File: config.mk
export PLATFORM = ihp-sg13g2
export DESIGN_NAME = param_shift_unit
export DESIGN_NICKNAME = d
export VERILOG_FILES = /design/src/rtl/param_shift_unit.sv
export SDC_FILE = /design/constraint.sdc
export NUM_CORES = 1
export LEC_CHECK = 0
export BUFFER_PORTS_ARGS = -buffer_cell sg13g2_buf_2
export CORE_MARGIN = 20
export CORE_UTILIZATION = 30
export DETAILED_ROUTE_END_ITERATION = 6
export HOLD_SLACK_MARGIN = 0.06
export PLACE_DENSITY = 0.48
export SLEW_MARGIN = 20
export SYNTH_ARGS = -nofsm -noshare
export SYNTH_HDL_FRONTEND = slang
export SYNTH_SLANG_ARGS = --single-unit
File: constraint.sdc
create_clock -name clk -period 2.5 [get_ports clk]
set_input_delay 0.5 -clock clk [delete_from_list [all_inputs] [get_ports clk]]
set_output_delay 0.5 -clock clk [all_outputs]
set_load 0.01 [all_outputs]
File: src/rtl/param_shift_unit.sv
// Multi-cycle barrel shifter: moves the operand up to STEP positions per clock
// in logical, arithmetic or rotate mode, then pulses done for one cycle.
module param_shift_unit #(
    parameter int unsigned WIDTH = 32,
    parameter int unsigned STEP  = 1,
    localparam int unsigned SW   = $clog2(WIDTH) + 1
) (
    input  logic             clk,
    input  logic             clr,
    input  logic             start,
    input  logic             en,
    input  logic             dir,
    input  logic [1:0]       mode,
    input  logic [WIDTH-1:0] in,
    input  logic [SW-1:0]    shift,
    output logic [WIDTH-1:0] q,
    output logic             busy,
    output logic             done
);

    typedef enum logic [1:0] {StIdle, StShift, StDone} state_e;

    localparam logic [SW-1:0] StepAmt = SW'(STEP);

    state_e             state_q, state_d;
    logic [WIDTH-1:0]   val_q, val_d;
    logic [SW-1:0]      rem_q, rem_d;
    logic               dir_q, dir_d;
    logic [1:0]         mode_q, mode_d;

    logic [SW-1:0]      step_k;
    logic [SW-1:0]      rem_next;
    logic [WIDTH-1:0]   fill;
    logic [WIDTH-1:0]   shifted;
    logic [2*WIDTH-1:0] wide;

    // The fill word supplies the vacated bits: a copy of the value for rotate,
    // the sign for arithmetic right, zeros otherwise (incl. mode 11).
    always_comb begin
        step_k   = (rem_q > StepAmt) ? StepAmt : rem_q;
        rem_next = rem_q - step_k;
        if (mode_q == 2'b10) begin
            fill = val_q;
        end else if (mode_q == 2'b01 && dir_q) begin
            fill = {WIDTH{val_q[WIDTH-1]}};
        end else begin
            fill = '0;
        end
        if (dir_q) begin
            wide    = {fill, val_q} >> step_k;
            shifted = wide[WIDTH-1:0];
        end else begin
            wide    = {val_q, fill} << step_k;
            shifted = wide[2*WIDTH-1:WIDTH];
        end
    end

    always_comb begin
        state_d = state_q;
        val_d   = val_q;
        rem_d   = rem_q;
        dir_d   = dir_q;
        mode_d  = mode_q;
        unique case (state_q)
            StIdle: begin
                if (start) begin
                    val_d   = in;
                    rem_d   = shift;
                    dir_d   = dir;
                    mode_d  = mode;
                    state_d = (shift != '0) ? StShift : StDone;
                end
            end
            StShift: begin
                if (en) begin
                    val_d = shifted;
                    rem_d = rem_next;
                    if (rem_next == '0) begin
                        state_d = StDone;
                    end
                end
            end
            StDone: begin
                state_d = StIdle;
            end
            default: begin
                state_d = StIdle;
            end
        endcase
    end

    always_ff @(posedge clk or posedge clr) begin
        if (clr) begin
            state_q <= StIdle;
            val_q   <= '0;
            rem_q   <= '0;
            dir_q   <= 1'b0;
            mode_q  <= 2'b00;
        end else begin
            state_q <= state_d;
            val_q   <= val_d;
            rem_q   <= rem_d;
            dir_q   <= dir_d;
            mode_q  <= mode_d;
        end
    end

    assign q    = val_q;
    assign busy = (state_q == StShift);
    assign done = (state_q == StDone);

endmodule

==> flow_metrics.tcl <==
set metrics [dict create \
    wl_metal2_um 5740 \
    final_hold_viol_count 0 \
    fanout_violations 0 \
    syn_area_um2 4570 \
    fin_tns_setup_ps 0 \
    placed_cell_area_um2 5160 \
    report.final.slew_viol_count 0 \
    yosys_warnings 1 \
    holdCritStartpoint "q[1]" \
    dominant_combinational_cell_family_by_area_after_synthesis "compound AO/OA/AOI/OAI gates" \
    totalWireLength_um 10900 \
    rows 31 \
    crit_reg_reg_endpoint "q[20]" \
    yosys.cell_types.count 33 \
    cts_resized 0 \
    clk_latency_ps 240 \
    first_global_vias 2505 \
    iteration_0_drc_markers 118 \
    startpoint_type "register" \
    power.ir.vdd_worst_mv 3.98 \
    post_synth_and_or_nand_nor_area_fraction 0.184 \
    post_drt_via_cell_ratio 6.25 \
    cell_by_cell_trace_of_the_critical_path "nor3_2 -> nand2_1 -> o21ai_1 -> buf_1 -> buf_1 -> a22oi_1 -> o21ai_1" \
    cts_sinks 43 \
    synth_most_common_cell "o21ai_1" \
    ctsLongestPathBuffers 2 \
    power.leakage_nw 586 \
    yosys_most_used_dff "dfrbpq_1" \
    post-place-cells 365 \
    netlist_top_cells_count "45 x o21ai_1, 43 x dfrbpq_1, 38 x a22oi_1" \
    synth_compound_area_frac 0.253 \
    crit-reg2reg-launch "rem_q[5]" \
    netlist_instances 276 \
    finalHoldWorstSlack_ps 339 \
    slowest_delay_ps 350 \
    buffer_ports.inserted 78 \
    drc_errors 0 \
    drtAntennaViolNets 0 \
    synth_seq_area_share 0.461 \
    period_share 0.642 \
    worst-endpoint-required_ps 2610 \
    final_cell_area_um2 5310 \
    worst_slew_margin_rel 0.833 \
    worstHoldEndpoint "q[1]" \
    metal3_length_um 5050 \
    final.setup_skew_ps 7.98 \
    antenna_violations_before_repair 0 \
    synth.area.top_cells "dfrbpq_1 46%, a22oi_1 9.0%, o21ai_1 8.9%" \
    cts.repair_timing.setup_buffer_count 0 \
    dp_hpwl_um 8660 \
    num_tapcells 0 \
    worst_ep_arrival_time_ps 1710 \
    wl_per_cell_um 28.8 \
    finalCriticalPeriod_ps 1600 \
    tritoncts "built" \
    cts_hold_buf 0 \
    critPathCaptureType "register" \
    rsz0062_at_grt "no" \
    nFillCells 973 \
    critPathMaxFanout 8 \
    tritoncts.num_buffers 9 \
    worst-slew-pin-transition_ps 418 \
    h-tree-depth 3 \
    min_delay_path_depth 2 \
    post_route_cells_drive_above_1_share 0.245 \
    postSynthAreaPerCell_um2 16.6 \
    grt_pass1_wl_um 16600 \
    grt.overflow.total 0 \
    fin_cells 379 \
    flop_to_flop_setup_slack_ps 900 \
    core_region_area_um2 14400 \
    layout-area-overhead-vs-synth_pct 16.3 \
    post-synth-top-area-cell "dfrbpq_1" \
    synth_xor_xnor_area_share 0 \
    synth_fp_nets 321 \
    synthMuxAreaShare 0.0119 \
    final_util 0.369 \
    cp_slowest_cell "o21ai_1" \
    dieHeight_um 163 \
    status "finished clean" \
    synth-seq-cells 43 \
    worst-r2r-cell-count 7 \
    design.final.nets 421 \
    timing.setup.critical_path_class "reg -> reg" \
    floorplan.die_area_um2 26700 \
    gp_routability_congestion 0.503 \
    hold_class "reg -> reg" \
    max_cap_violations 0 \
    drtPass1Iterations 4 \
    synth_top_area_share 0.461 \
    cts.root.buffer_cell "buf_4" \
    boundaryPins 79 \
    metal4_length_um 122 \
    setup_viol_count_final 0 \
    clkTransAtPathRegs_ps 50 \
    gr-usage-all-layers 0.0562 \
    start_util 0.317 \
    vias 2368 \
    fmaxAchievable_ghz 0.624 \
    pwr_density_cell_nw_per_um2 554 \
    antenna_cells_inserted 0 \
    grt_start_max_net_pins 9 \
    die_w_um 163 \
]
-- layout make-up --
cell class                 instances  area [um2]  share of cell area
timing repair buffer             112         954               0.180
sequential                        43        2110               0.396
clock buffer                       9         131              0.0246
clock inverter                     5        27.2             0.00512
inverter                           8        43.5             0.00819
multi-input combinational        202        2050               0.386
-- where the power goes --
group,internal (mW),switching [mW]
Sequential,1.34,0.200
Combinational,0.486,0.612
Clock,0.138,0.165
Total,1.97,0.977
-- worst max-delay path: cells and delay by family (launching register included) --
family / cells / cell delay [ps]
and+or+nand+nor: 2 / 320
DFF: 1 / 230
buffers and inverters: 2 / 430
AOI/OAI and AO/OA: 3 / 500
-- cell usage in the layout, fill, tap and decap left out --
| master | n |
|---|---|
| buf_2 | 78 |
| buf_4 | 9 |
| nand2_1 | 10 |
| nand2_2 | 1 |
| and4_1 | 1 |
| nor3_1 | 3 |
| nand3b_1 | 1 |
| nor3_2 | 1 |
| dfrbpq_1 | 43 |
| nand4_1 | 1 |
| nor2b_1 | 4 |
| buf_1 | 34 |
| o21ai_1 | 45 |
| or3_2 | 1 |
| a21o_1 | 2 |
| and2_1 | 1 |
| nand3_1 | 9 |
| or3_1 | 1 |
| or2_1 | 3 |
| and3_1 | 27 |
| inv_1 | 13 |
| nor4_2 | 1 |
| a21oi_1 | 31 |
| a22oi_1 | 38 |
| nor4_1 | 1 |
| a21oi_2 | 2 |
| nand2b_1 | 5 |
| mux2_1 | 3 |
| nor2_1 | 10 |
-- logic make-up after synthesis --
group / count (synthesis)
AND/OR/NAND/NOR: 81
multiplexers: 3
flip-flops: 43
buffers and inverters: 31
AO/OA/AOI/OAI: 118
-- how the worst max path moves through the flow --
stage               startpoint  endpoint  slack [ps]
finish                rem_q[5]     q[20]         900
global route        state_q[1]     q[16]         750
CTS                 state_q[1]     q[16]         920
detailed placement          en     q[16]         840
global placement            en     q[16]         850
floorplan                  clr     dir_q        1040
-- metal layers --
metal / GRT usage / part of all wire
Metal5: 0 / 0
Metal4: 0 / 0.011
Metal3: 0.0931 / 0.46
Metal2: 0.137 / 0.53
-- state kept, by name (all words and copies together), names as in the netlist --
register,flops
dir_q,1
rem_q,6
state_q,2
mode_q,2
q,32
-- through the flow --
step | total power, mW | setup slack [ps]
6_report | 2.95 | 896
5_1_grt | 3.16 | 753
4_1_cts | 2.98 | 916
3_5_place_dp | 2.67 | 842
3_3_place_gp | 2.68 | 852
2_1_floorplan | 2.34 | 1040
No activity file was read; power rests on OpenSTA's default activity.
